==> src/rtl/data_receiver_pkg.sv <==
// Shared types and helpers for the UART word receiver: bit-FSM states, ASCII constants and
// the hex-digit decoder.
package data_receiver_pkg;

    typedef enum logic [2:0] {
        StIdle,
        StStart,
        StData,
        StStop,
        StBreak
    } rx_state_e;

    localparam logic [7:0] AsciiZero   = 8'h30;
    localparam logic [7:0] AsciiNine   = 8'h39;
    localparam logic [7:0] AsciiUpperA = 8'h41;
    localparam logic [7:0] AsciiUpperF = 8'h46;
    localparam logic [7:0] AsciiLowerA = 8'h61;
    localparam logic [7:0] AsciiLowerF = 8'h66;
    localparam logic [7:0] AsciiCr     = 8'h0D;
    localparam logic [7:0] AsciiLf     = 8'h0A;
    localparam logic [7:0] AsciiSpace  = 8'h20;

    typedef struct packed {
        logic       valid;
        logic [3:0] nibble;
    } nibble_t;

    function automatic nibble_t ascii_to_nibble(input logic [7:0] c);
        nibble_t r;
        r.valid  = 1'b1;
        r.nibble = 4'h0;
        if (c >= AsciiZero && c <= AsciiNine) begin
            r.nibble = 4'(c - AsciiZero);
        end else if (c >= AsciiUpperA && c <= AsciiUpperF) begin
            r.nibble = 4'(c - AsciiUpperA + 8'd10);
        end else if (c >= AsciiLowerA && c <= AsciiLowerF) begin
            r.nibble = 4'(c - AsciiLowerA + 8'd10);
        end else begin
            r.valid = 1'b0;
        end
        return r;
    endfunction

endpackage

==> src/rtl/data_receiver_uart_rx_byte.sv <==
// 8N1 UART byte receiver: 2-FF input synchroniser plus a bit-timing FSM with registered
// byte strobe and frame-error pulse.
module uart_rx_byte
    import data_receiver_pkg::*;
#(
    parameter int unsigned CLKS_PER_BIT = 723
) (
    input  logic       clk,
    input  logic       i_rst,
    input  logic       i_rxd,
    output logic [7:0] o_byte,
    output logic       o_byte_valid,
    output logic       o_frame_err
);

    localparam int unsigned TW = $clog2(CLKS_PER_BIT);
    localparam logic [TW-1:0] TFull = TW'(CLKS_PER_BIT - 1);
    localparam logic [TW-1:0] THalf = TW'(CLKS_PER_BIT / 2 - 1);

    logic [1:0]    sync_q;
    rx_state_e     state_q;
    logic [TW-1:0] timer_q;
    logic [2:0]    bit_q;
    logic [7:0]    shift_q;
    logic          byte_valid_q;
    logic          frame_err_q;
    logic          rxd_s;

    assign rxd_s = sync_q[1];

    always_ff @(posedge clk) begin
        if (i_rst) begin
            sync_q       <= 2'b11;
            state_q      <= StIdle;
            timer_q      <= '0;
            bit_q        <= '0;
            shift_q      <= '0;
            byte_valid_q <= 1'b0;
            frame_err_q  <= 1'b0;
        end else begin
            sync_q       <= {sync_q[0], i_rxd};
            byte_valid_q <= 1'b0;
            frame_err_q  <= 1'b0;
            timer_q      <= timer_q + 1'b1;
            case (state_q)
                StIdle: begin
                    timer_q <= '0;
                    if (!rxd_s) state_q <= StStart;
                end
                StStart: begin
                    // Re-check mid start bit so short low glitches are rejected.
                    if (timer_q == THalf) begin
                        timer_q <= '0;
                        bit_q   <= '0;
                        state_q <= rxd_s ? StIdle : StData;
                    end
                end
                StData: begin
                    if (timer_q == TFull) begin
                        timer_q <= '0;
                        shift_q <= {rxd_s, shift_q[7:1]};
                        bit_q   <= bit_q + 1'b1;
                        if (bit_q == 3'd7) state_q <= StStop;
                    end
                end
                StStop: begin
                    if (timer_q == TFull) begin
                        timer_q <= '0;
                        if (rxd_s) begin
                            byte_valid_q <= 1'b1;
                            state_q      <= StIdle;
                        end else begin
                            frame_err_q <= 1'b1;
                            state_q     <= StBreak;
                        end
                    end
                end
                StBreak: begin
                    timer_q <= '0;
                    if (rxd_s) state_q <= StIdle;
                end
                default: state_q <= StIdle;
            endcase
        end
    end

    assign o_byte       = shift_q;
    assign o_byte_valid = byte_valid_q;
    assign o_frame_err  = frame_err_q;

endmodule

==> src/rtl/data_receiver.sv <==
// UART word receiver: assembles raw bytes or ASCII hex digits from uart_rx_byte into one
// DATA_WIDTH word and pulses o_data_valid when it completes.
module data_receiver
    import data_receiver_pkg::*;
#(
    parameter int unsigned DATA_WIDTH   = 128,
    parameter int unsigned CLKS_PER_BIT = 723
) (
    input  logic                  clk,
    input  logic                  i_rst,
    input  logic                  i_rxd,
    input  logic                  i_hex,
    input  logic                  i_flush,
    output logic [DATA_WIDTH-1:0] o_data,
    output logic                  o_data_valid,
    output logic                  o_frame_err
);

    localparam int unsigned NumBytes  = DATA_WIDTH / 8;
    localparam int unsigned NumDigits = DATA_WIDTH / 4;
    localparam int unsigned CW        = $clog2(NumDigits) + 1;
    localparam logic [CW-1:0] LastByte  = CW'(NumBytes - 1);
    localparam logic [CW-1:0] LastDigit = CW'(NumDigits - 1);

    logic [7:0]            rx_byte;
    logic                  rx_valid;
    logic                  rx_frame_err;
    logic                  hex_q;
    logic [DATA_WIDTH-1:0] shift_q, shift_d;
    logic [CW-1:0]         cnt_q, cnt_d;
    logic [DATA_WIDTH-1:0] data_q, data_d;
    logic                  valid_q, valid_d;
    logic                  accept;
    logic                  last;
    nibble_t               nib;

    uart_rx_byte #(
        .CLKS_PER_BIT(CLKS_PER_BIT)
    ) u_rx (
        .clk         (clk),
        .i_rst       (i_rst),
        .i_rxd       (i_rxd),
        .o_byte      (rx_byte),
        .o_byte_valid(rx_valid),
        .o_frame_err (rx_frame_err)
    );

    always_comb begin
        nib     = ascii_to_nibble(rx_byte);
        shift_d = shift_q;
        cnt_d   = cnt_q;
        data_d  = data_q;
        valid_d = 1'b0;
        accept  = 1'b0;
        last    = 1'b0;
        // Flush and mode change both override a same-cycle byte strobe.
        if (i_flush || (i_hex != hex_q)) begin
            shift_d = '0;
            cnt_d   = '0;
        end else if (rx_valid) begin
            if (!hex_q) begin
                accept = 1'b1;
                last   = (cnt_q == LastByte);
                shift_d[8*int'(cnt_q) +: 8] = rx_byte;
            end else begin
                accept = nib.valid;
                last   = (cnt_q == LastDigit);
                if (nib.valid) shift_d = {shift_q[DATA_WIDTH-5:0], nib.nibble};
            end
            if (accept) begin
                if (last) begin
                    data_d  = shift_d;
                    valid_d = 1'b1;
                    shift_d = '0;
                    cnt_d   = '0;
                end else begin
                    cnt_d = cnt_q + 1'b1;
                end
            end
        end
    end

    always_ff @(posedge clk) begin
        if (i_rst) begin
            hex_q   <= 1'b0;
            shift_q <= '0;
            cnt_q   <= '0;
            data_q  <= '0;
            valid_q <= 1'b0;
        end else begin
            hex_q   <= i_hex;
            shift_q <= shift_d;
            cnt_q   <= cnt_d;
            data_q  <= data_d;
            valid_q <= valid_d;
        end
    end

    assign o_data       = data_q;
    assign o_data_valid = valid_q;
    assign o_frame_err  = rx_frame_err;

endmodule

==> config.mk <==
export PLATFORM = ihp-sg13g2
export DESIGN_NAME = data_receiver
export DESIGN_NICKNAME = d
export VERILOG_FILES = /design/src/rtl/data_receiver_pkg.sv /design/src/rtl/data_receiver_uart_rx_byte.sv /design/src/rtl/data_receiver.sv
export SDC_FILE = /design/constraint.sdc
export NUM_CORES = 1
export LEC_CHECK = 0
export ABC_AREA = 1
export BUFFER_PORTS_ARGS = -buffer_cell sg13g2_buf_2
export CAP_MARGIN = 15
export CORE_UTILIZATION = 45
export DETAILED_ROUTE_END_ITERATION = 10
export SLEW_MARGIN = 10
export SYNTH_ARGS = -nofsm -noshare
export SYNTH_HDL_FRONTEND = slang
export SYNTH_HIERARCHICAL = 1
export SYNTH_SLANG_ARGS = --single-unit
==> constraint.sdc <==
create_clock -name clk -period 1.8 [get_ports clk]
set_input_delay 0.09 -clock clk [delete_from_list [all_inputs] [get_ports clk]]
set_output_delay 0.09 -clock clk [all_outputs]
set_load 0.01 [all_outputs]
==> flow_summary_export.csv, run 1 <==
group,metric,value,unit
power,total_power,0.0149,W
placement,place.gp.congestion,0.509,
synthesis,yosys.area_share.simple,24.1,%
synthesis,ys_ff_latch,292,
placement,io_buffers,134,
drt,vias,15200,
worst_setup_path,critPathSlowestCell,"dfrbpq_1",
floorplan,die_h,288,µm
worst_setup_path,slowest_delay,0.24,ns
timing,slew_violations,0,
synthesis,ys.flop_type,"dfrbpq_1",
global_route,grt_pass1_wl,103000,µm
drt,dr_wl_metal3,30700,µm
timing,max_freq,587,MHz
synthesis,ys_types,34,
global_route,overflow,0,
synthesis,yosys_warnings,4,
floorplan,core_area,63100,µm²
timing,tns,0,ns
global_route,grt_antenna_before_repair,0,
outcome,outcome,"complete, no violations",
global_route,grt_usage,10.3,%
worst_setup_path,criticalPathCategory,"flop to flop",
synthesis,synthTopCellsByCount,"nand2_1, dfrbpq_1, a21oi_1",
placement,dp_hpwl,53000,µm
drt,wl_per_cell,25.9,µm
timing,setup_viol,0,
timing,whs,0.0267,ns
clock_network,cts_tree,"built",
clock_network,cts_buffers,46,
clock_network,clk_latency,0.31,ns
worst_setup_path,rrSetupSlack,0.1,ns
hold_path,holdCritPathClass,"input port to flop",
final_layout,instances_no_fill,2595,
timing,relSlewSlack,83.4,%
placement,placedInstanceArea,32900,µm²
power,powerDensity,422,nW/µm²
synthesis,synth_compound_area_share,18.0,%
synthesis,seq_area_frac_synth,49.5,%
drt,route.metal4.wl,3190,µm
drt,drc,0,
worst_setup_path,endpoint_kind,"flop",
global_route,grt_pass1_vias,15100,
timing,post-route-period-util,94.7,%
worst_setup_path,crit_chain,"inv_1 > nand4_1 > nand2_1 > nand2_1 > buf_1 > nand3_1 > nor2_2 > buf_1 > a22oi_1 > nand3_1 > a21oi_1",
final_layout,finalNetCount,2598,
synthesis,synth.area.mux_share,0,%
drt,first_pass_iters,6,
floorplan,tapCellCount,0,
drt,wl,67200,µm
synthesis,synth_top_cell_by_area,"dfrbpq_1",
power,peakVddDrop,0.0112,V
timing,drv_fanout,0,
timing,skew,0.00475,ns
global_route,grt_max_degree,9,
final_layout,num_antenna_cells,0,
drt,routed_via_density,5.84,
power,p_leak,1890,nW
clock_network,cts-root-buf,"buf_8",
drt,drt.antenna.violating_nets,0,
floorplan,die-area,83200,µm²
clock_network,clock-sinks,292,
synthesis,synth.most_common_cell,"nand2_1",
worst_setup_path,startpoint_type,"flop",
synthesis,avgSynthCellArea,14.6,µm²
drt,first_iter_violations,928,
flow_run,drv_cap,0,
final_layout,design_area,35300,µm²
synthesis,synth_xor_xnor_area_share,0.201,%
timing,hold_viol_final,0,
floorplan,start_util,45.8,%
synthesis,syn_inst,1979,
clock_network,htree_levels,3,
timing,worstMarginPinSlew,0.417,ns
synthesis,synthTopCellsByArea,"dfrbpq_1, a21oi_1, nand2_1",
synthesis,synth_comb_area_leader,"simple AND/OR/NAND/NOR gates",
placement,dp.cells,2533,
final_layout,syn_to_final_growth,22.3,%
floorplan,pin_count,135,
synthesis,synth_top_area_share,49.5,%
drt,wl_metal2,33300,µm
worst_setup_path,crit_fanout,7,
floorplan,fp-row-count,66,
synthesis,synth.cell_area,28900,µm²
worst_setup_path,required,1.99,ns
clock_network,clockBufferDepth,3,
final_layout,drive_above_1_share,14.8,%
floorplan,die_x,288,µm
worst_setup_path,critPathArrivalTime,1.89,ns
clock_network,path_clk_slew,0.03,ns
timing,finalCriticalPeriod,1.70,ns
-- path summary, 6_finish.rpt --
| check | from | end | depth (start not counted) |
|---|---|---|---|
| worst max-delay path | cnt_q[4] | shift_q[60] | 11 |
| worst min-delay path | i_rst | u_rx/state_q[2] | 2 |
| worst max register to register | cnt_q[4] | shift_q[60] | 11 |
| worst min register to register | u_rx/sync_q[0] | u_rx/sync_q[1] | 1 |
-- stage by stage --
step                setup WS [ns]  util (%)
global route             -0.00904      56.0
CTS                       0.00230      55.5
floorplan                   0.283         -
global placement         -0.00232      52.2
detailed placement        -0.0494      52.2
finish                     0.0960      56.0
-- flip-flops by register name, summed over array words and instances, names as in the netlist --
name / count
u_rx/sync_q: 2
o_data: 128
u_rx/o_byte: 8
shift_q: 128
u_rx/o_frame_err: 1
u_rx/o_byte_valid: 1
cnt_q: 6
u_rx/state_q: 3
hex_q: 1
o_data_valid: 1
u_rx/timer_q: 10
u_rx/bit_q: 3
-- layer usage --
metal   share of wire, %  vias up  track usage (%)
Metal4               4.7        2            0.451
Metal3                46      434             16.9
Metal1                 -     7854                -
Metal5            0.0015        -                0
Metal2                50     6863             24.9
-- report_power, final --
group | switching, W | internal (W) | total (W)
clock | 0.00196 | 0.00359 | 0.00555
combinational | 0.000374 | 0.000134 | 0.000508
sequential | 0.0000219 | 0.00883 | 0.00886
-- area by class of cell --
type / count / area (µm²)
fill: 3593 / 27800
sequential: 292 / 14300
multi-input combinational: 1383 / 12300
timing repair buffer: 414 / 3590
tie: 292 / 2120
clock buffer: 49 / 2030
inverter: 164 / 924
clock inverter: 1 / 10.9
-- logic make-up after synthesis --
family	after synthesis
simple gates	846
other cells	2
compound gates	533
flops	292
xor+xnor	4
buf+inv	302
-- critical path, delay by kind of cell, from the launching register on --
| family | cells | cell delay, ns |
|---|---|---|
| flip-flops | 1 | 0.24 |
| AO/OA/AOI/OAI | 2 | 0.19 |
| AND/OR/NAND/NOR | 6 | 0.69 |
| buffers and inverters | 3 | 0.44 |
-- layout by cell type, fill, tap and decap left out, types with 3 or more instances in the layout --
cell	count
nand2_1	315
tiehi	292
dfrbpq_1	284
a21oi_1	262
buf_1	197
nor2_1	190
buf_2	190
nand3_1	177
inv_1	151
o21ai_1	135
a22oi_1	94
buf_16	40
a21oi_2	38
nor3_1	35
nand2b_1	33
nor2_2	22
buf_4	20
nand4_1	18
nor3_2	16
nand2_2	15
buf_8	14
inv_2	11
nor2b_1	8
dfrbpq_2	8
nand3b_1	5
a221oi_1	4
xnor2_1	3
inv_4	3
nor4_1	3
nor2b_2	3
-- timing repair --
item | in CTS | in global routing
endpoints found under the hold margin | 2 | 0
hold buffers | 2 | 0
setup endpoints to repair | 40 | 245
pin swaps | 0 | 7
setup buffers | 0 | 10
resized for setup | 4 | 59
Power figures use the tool's default switching activity.
==> run 2: changes to the inputs <==
Settings changed: REMOVE_ABC_BUFFERS set to 1.
==> flow_summary_export.csv, run 2 (synthesis results as in run 1) <==
group,metric,value,unit
floorplan,start_util,45.8,%
timing,setup_viol,0,
floorplan,pin_count,135,
clock_network,cts_tree,"built",
drt,wl_metal2,33700,µm
clock_network,clock-sinks,292,
timing,whs,0.0937,ns
global_route,grt_antenna_before_repair,0,
worst_setup_path,crit_fanout,8,
clock_network,cts-root-buf,"buf_8",
floorplan,fp-row-count,66,
clock_network,cts_buffers,46,
timing,tns,0,ns
drt,wl_per_cell,26.0,µm
worst_setup_path,cp.buffers_inverters,3,
final_layout,instances_no_fill,2584,
floorplan,die-area,83200,µm²
floorplan,tapCellCount,0,
worst_setup_path,startpoint_type,"flop",
drt,route.metal4.wl,3300,µm
drt,routed_via_density,5.89,
drt,dr_wl_metal3,30200,µm
worst_setup_path,r2r_cells,11,
power,peakVddDrop,0.0162,V
global_route,grt_pass1_vias,15200,
timing,max_freq,586,MHz
final_layout,seqCellArea,14300,µm²
placement,dp_hpwl,52200,µm
floorplan,core_area,63100,µm²
clock_network,htree_levels,3,
worst_setup_path,cp-startpoint,"cnt_q[4]",
final_layout,drive_above_1_share,14.2,%
worst_setup_path,required,1.99,ns
worst_setup_path,r2r-end,"o_data[50]",
final_layout,syn_to_final_growth,22.4,%
clock_network,clockBufferDepth,3,
worst_setup_path,cp.depth,11,
drt,drc,0,
placement,io_buffers,134,
final_layout,final_common_cell,"nand2_1",
timing,skew,0.00995,ns
worst_setup_path,crit_chain,"inv_1 > nand4_1 > nand2_1 > nand2_2 > buf_1 > nand3_1 > nor2_2 > buf_1 > a21oi_1 > a21oi_1 > nor2_1",
final_layout,finalNetCount,2587,
final_layout,final_cell_mix,"nand2_1, tiehi, dfrbpq_1",
timing,hold_viol_final,0,
drt,drt.antenna.violating_nets,0,
power,powerDensity,422,nW/µm²
global_route,grt_max_degree,9,
timing,slew_violations,0,
worst_setup_path,crit_end,"o_data[50]",
flow_run,drv_cap,0,
global_route,grt_pass1_wl,104000,µm
final_layout,final_util,56.0,%
final_layout,nFillCells,3574,
final_layout,multi_input_area,12300,µm²
placement,place.gp.congestion,0.494,
final_layout,num_antenna_cells,0,
power,total_power,0.0149,W
worst_setup_path,endpoint_kind,"flop",
outcome,outcome,"complete, no violations",
clock_network,path_clk_slew,0.03,ns
worst_setup_path,path_delay_family,"simple AND/OR/NAND/NOR gates",
drt,first_iter_violations,890,
timing,drv_fanout,0,
timing,relSlewSlack,83.8,%
drt,first_pass_iters,5,
timing,finalCriticalPeriod,1.71,ns
floorplan,die_h,288,µm
global_route,overflow,0,
worst_setup_path,rrSetupSlack,0.09,ns
clock_network,clk_latency,0.31,ns
hold_path,hold_path.startpoint,"i_rst",
worst_setup_path,critPathSlowestCell,"dfrbpq_1",
worst_setup_path,criticalPathCategory,"flop to flop",
placement,dp.cells,2526,
worst_setup_path,timing.rr.start,"cnt_q[4]",
drt,wl,67300,µm
hold_path,holdCritPathClass,"input port to flop",
timing,post-route-period-util,94.8,%
power,p_leak,1890,nW
floorplan,die_x,288,µm
global_route,grt_usage,10.4,%
drt,vias,15200,
worst_setup_path,critPathArrivalTime,1.90,ns
timing,worstMarginPinSlew,0.405,ns
worst_setup_path,slowest_delay,0.25,ns
[run 2: changes by cell type in the layout (fill, tap and decap cells not counted), moves of 6 or more]
cell	previous run	this run
a21oi_1	262	270
buf_1	197	191
buf_8	14	27
buf_4	20	12
buf_2	190	179
a21oi_2	38	30
[run 2: cell type report]
type                    instances  share of cell area [%]
tie cells                     292                    5.99
multi-input cells            1383                    34.8
repair buffers                403                    10.3
inverters                     164                    2.62
clock inverters                 1                  0.0308
clock buffers                  49                    5.73
flip-flops and latches        292                    40.5
[run 2: worst min path at each step]
stage	end	depth (start not counted)
3_3_place_gp	u_rx/sync_q[0]	2
5_1_grt	cnt_q[4]	4
3_5_place_dp	u_rx/sync_q[0]	2
4_1_cts	cnt_q[0]	4
2_1_floorplan	u_rx/bit_q[1]	1
6_report	cnt_q[0]	4
[run 2: stage by stage]
stage / setup WS, ns / cell area [µm²]
final: 0.0942 / 35400
after global routing: -0.0114 / 35400
after CTS: 0.00167 / 35200
after detailed placement: -0.0350 / 33100
after global placement: -0.0424 / 33100
after floorplan: -3.96 / 29600
[run 2: tightest hold or removal path, cell delays in order]
cell and delay (ns):
buf_2 0.11, nor2_2 0.08, o21ai_1 0.05, nor2b_1 0.04
[run 2: per-layer routing]
| layer | track usage [%] | vias up | share of wire, % |
|---|---|---|---|
| Metal4 | 0.430 | 11 | 4.9 |
| Metal1 | - | 7839 | - |
| Metal3 | 16.7 | 471 | 45 |
| Metal5 | 0 | - | 0.14 |
| Metal2 | 25.2 | 6908 | 50 |
[run 2: power by group]
part | switching [W] | internal, W
logic | 0.000374 | 0.000131
clock network | 0.00197 | 0.00359
registers | 0.0000210 | 0.00883
total | 0.00237 | 0.0126
[run 2: timing repair]
action	CTS	global route
endpoints found under the hold margin	2	0
setup buffers	1	4
hold buffers	3	0
gates resized for setup	2	46
endpoints found under the setup margin	60	233
gates cloned	0	0
pin swaps	1	3
==> run 3: changes to the inputs <==
Clock period 1.8 ns to 2.2 ns, I/O delays scaled along.
==> flow_summary_export.csv, run 3 (synthesis results as in run 1) <==
group,metric,value,unit
worst_setup_path,cp.depth,14,
floorplan,fp-row-count,66,
timing,relSlewSlack,79.2,%
worst_setup_path,startpoint_type,"flop",
worst_setup_path,required,2.38,ns
global_route,grt_pass1_vias,15000,
floorplan,tapCellCount,0,
power,peakVddDrop,0.0191,V
final_layout,seqCellArea,14300,µm²
timing,max_freq,486,MHz
worst_setup_path,r2r-end,"shift_q[60]",
global_route,grt_max_degree,9,
worst_setup_path,cp.buffers_inverters,4,
power,powerDensity,352,nW/µm²
global_route,overflow,0,
final_layout,instances_no_fill,2542,
worst_setup_path,critPathSlowestCell,"dfrbpq_1",
clock_network,cts_buffers,46,
floorplan,die_x,288,µm
drt,wl_per_cell,26.4,µm
worst_setup_path,crit_fanout,8,
worst_setup_path,endpoint_kind,"flop",
clock_network,cts-root-buf,"buf_8",
timing,setup_viol,0,
worst_setup_path,critPathArrivalTime,2.24,ns
worst_setup_path,cp-startpoint,"u_rx/o_byte[0]",
clock_network,post-cts-setup-buffers,0,
clock_network,htree_levels,3,
clock_network,clock-sinks,292,
hold_path,holdCritPathClass,"input port to flop",
timing,hold_viol_final,0,
final_layout,drive_above_1_share,11.7,%
final_layout,final_cell_mix,"nand2_1, dfrbpq_1, tiehi",
drt,drt.antenna.violating_nets,0,
worst_setup_path,crit_end,"shift_q[60]",
placement,dp.cells,2490,
floorplan,die-area,83200,µm²
power,total_power,0.0122,W
floorplan,start_util,45.8,%
global_route,grt_pass1_wl,103000,µm
final_layout,num_antenna_cells,0,
timing,slew_violations,0,
outcome,outcome,"complete, no violations",
placement,io_buffers,134,
clock_network,clk_latency,0.32,ns
power,p_leak,1920,nW
global_route,grt_usage,10.3,%
worst_setup_path,slowest_delay,0.25,ns
flow_run,drv_cap,0,
worst_setup_path,timing.rr.start,"u_rx/o_byte[0]",
timing,worstMarginPinSlew,0.522,ns
worst_setup_path,crit_chain,"nand2_1 > nand2_1 > o21ai_1 > nand2_2 > nand2_2 > nor2_1 > buf_1 > nor3_1 > nor2_1 > buf_2 > buf_2 > buf_1 > nand3_1 > a21oi_1",
placement,dp_hpwl,51900,µm
floorplan,core_area,63100,µm²
clock_network,cts_tree,"built",
final_layout,multi_input_area,12200,µm²
floorplan,die_h,288,µm
worst_setup_path,criticalPathCategory,"flop to flop",
clock_network,clockBufferDepth,3,
final_layout,finalNetCount,2545,
timing,rsz0062_at_grt,"false",
clock_network,path_clk_slew,0.03,ns
drt,routed_via_density,5.92,
placement,place.gp.congestion,0.511,
global_route,grt_antenna_before_repair,0,
timing,skew,0.0110,ns
final_layout,nFillCells,3670,
timing,post-route-period-util,93.5,%
floorplan,pin_count,135,
timing,final.setup.worst_slack,0.143,ns
drt,wl,67100,µm
final_layout,final_util,54.9,%
timing,finalCriticalPeriod,2.06,ns
drt,first_iter_violations,848,
drt,vias,15000,
placement,pre_cts_ws,0.171,ns
worst_setup_path,path_delay_family,"simple AND/OR/NAND/NOR gates",
worst_setup_path,rrSetupSlack,0.14,ns
timing,drv_fanout,0,
final_layout,final_common_cell,"nand2_1",
final_layout,syn_to_final_growth,19.9,%
worst_setup_path,r2r_cells,14,
drt,drc,0,
timing,tns,0,ns
drt,first_pass_iters,6,
[run 3: per-stage QoR]
step	hold WS, ns	area, µm²
4_1_cts	0.0697	34600
3_5_place_dp	0.266	32600
5_1_grt	0.0802	34600
3_3_place_gp	0.257	32600
6_report	0.100	34600
2_1_floorplan	0.163	29600
[run 3: worst min-delay path by stage]
stage	start	endpoint	slack (ns)	cells after the start
after detailed placement	u_rx/sync_q[0]	u_rx/sync_q[1]	0.27	1
after global placement	u_rx/sync_q[0]	u_rx/sync_q[1]	0.26	1
final	i_rst	cnt_q[4]	0.10	4
after global routing	i_rst	cnt_q[4]	0.08	4
after floorplan	i_rst	u_rx/bit_q[1]	0.16	1
after CTS	i_rst	cnt_q[4]	0.07	4
[run 3: routing by layer]
metal   routed length (µm)  vias to the layer above  track usage, %
Metal5                  30                        -               0
Metal3               30200                      405            16.7
Metal2               34400                     6887            25.1
Metal1                   -                     7744               -
Metal4                2500                       11           0.200
[run 3: where the power goes]
group	switching, W	internal (W)
clock network	0.00162	0.00294
registers	0.0000176	0.00723
logic	0.000303	0.000103
[run 3: layout make-up]
class	count	share of cell area [%]
Multi-Input combinational cell	1383	35.3
Timing Repair Buffer	361	8.77
Inverter	164	2.66
Tie cell	292	6.12
Sequential cell	292	41.3
Clock buffer	49	5.85
Clock inverter	1	0.0314
[run 3: timing repair]
item,4_1_cts,5_1_grt
hold endpoints to repair,2,0
resized for setup,0,3
hold buffers,2,0
endpoints found under the setup margin,0,8
[run 3: worst register-to-register path, stage delays in order (launching register included)]
cell	delay, ns
dfrbpq_1	0.25
nand2_1	0.11
nand2_1	0.05
o21ai_1	0.08
nand2_2	0.06
nand2_2	0.08
nor2_1	0.12
buf_1	0.22
nor3_1	0.10
nor2_1	0.12
buf_2	0.17
buf_2	0.15
buf_1	0.20
nand3_1	0.12
a21oi_1	0.09
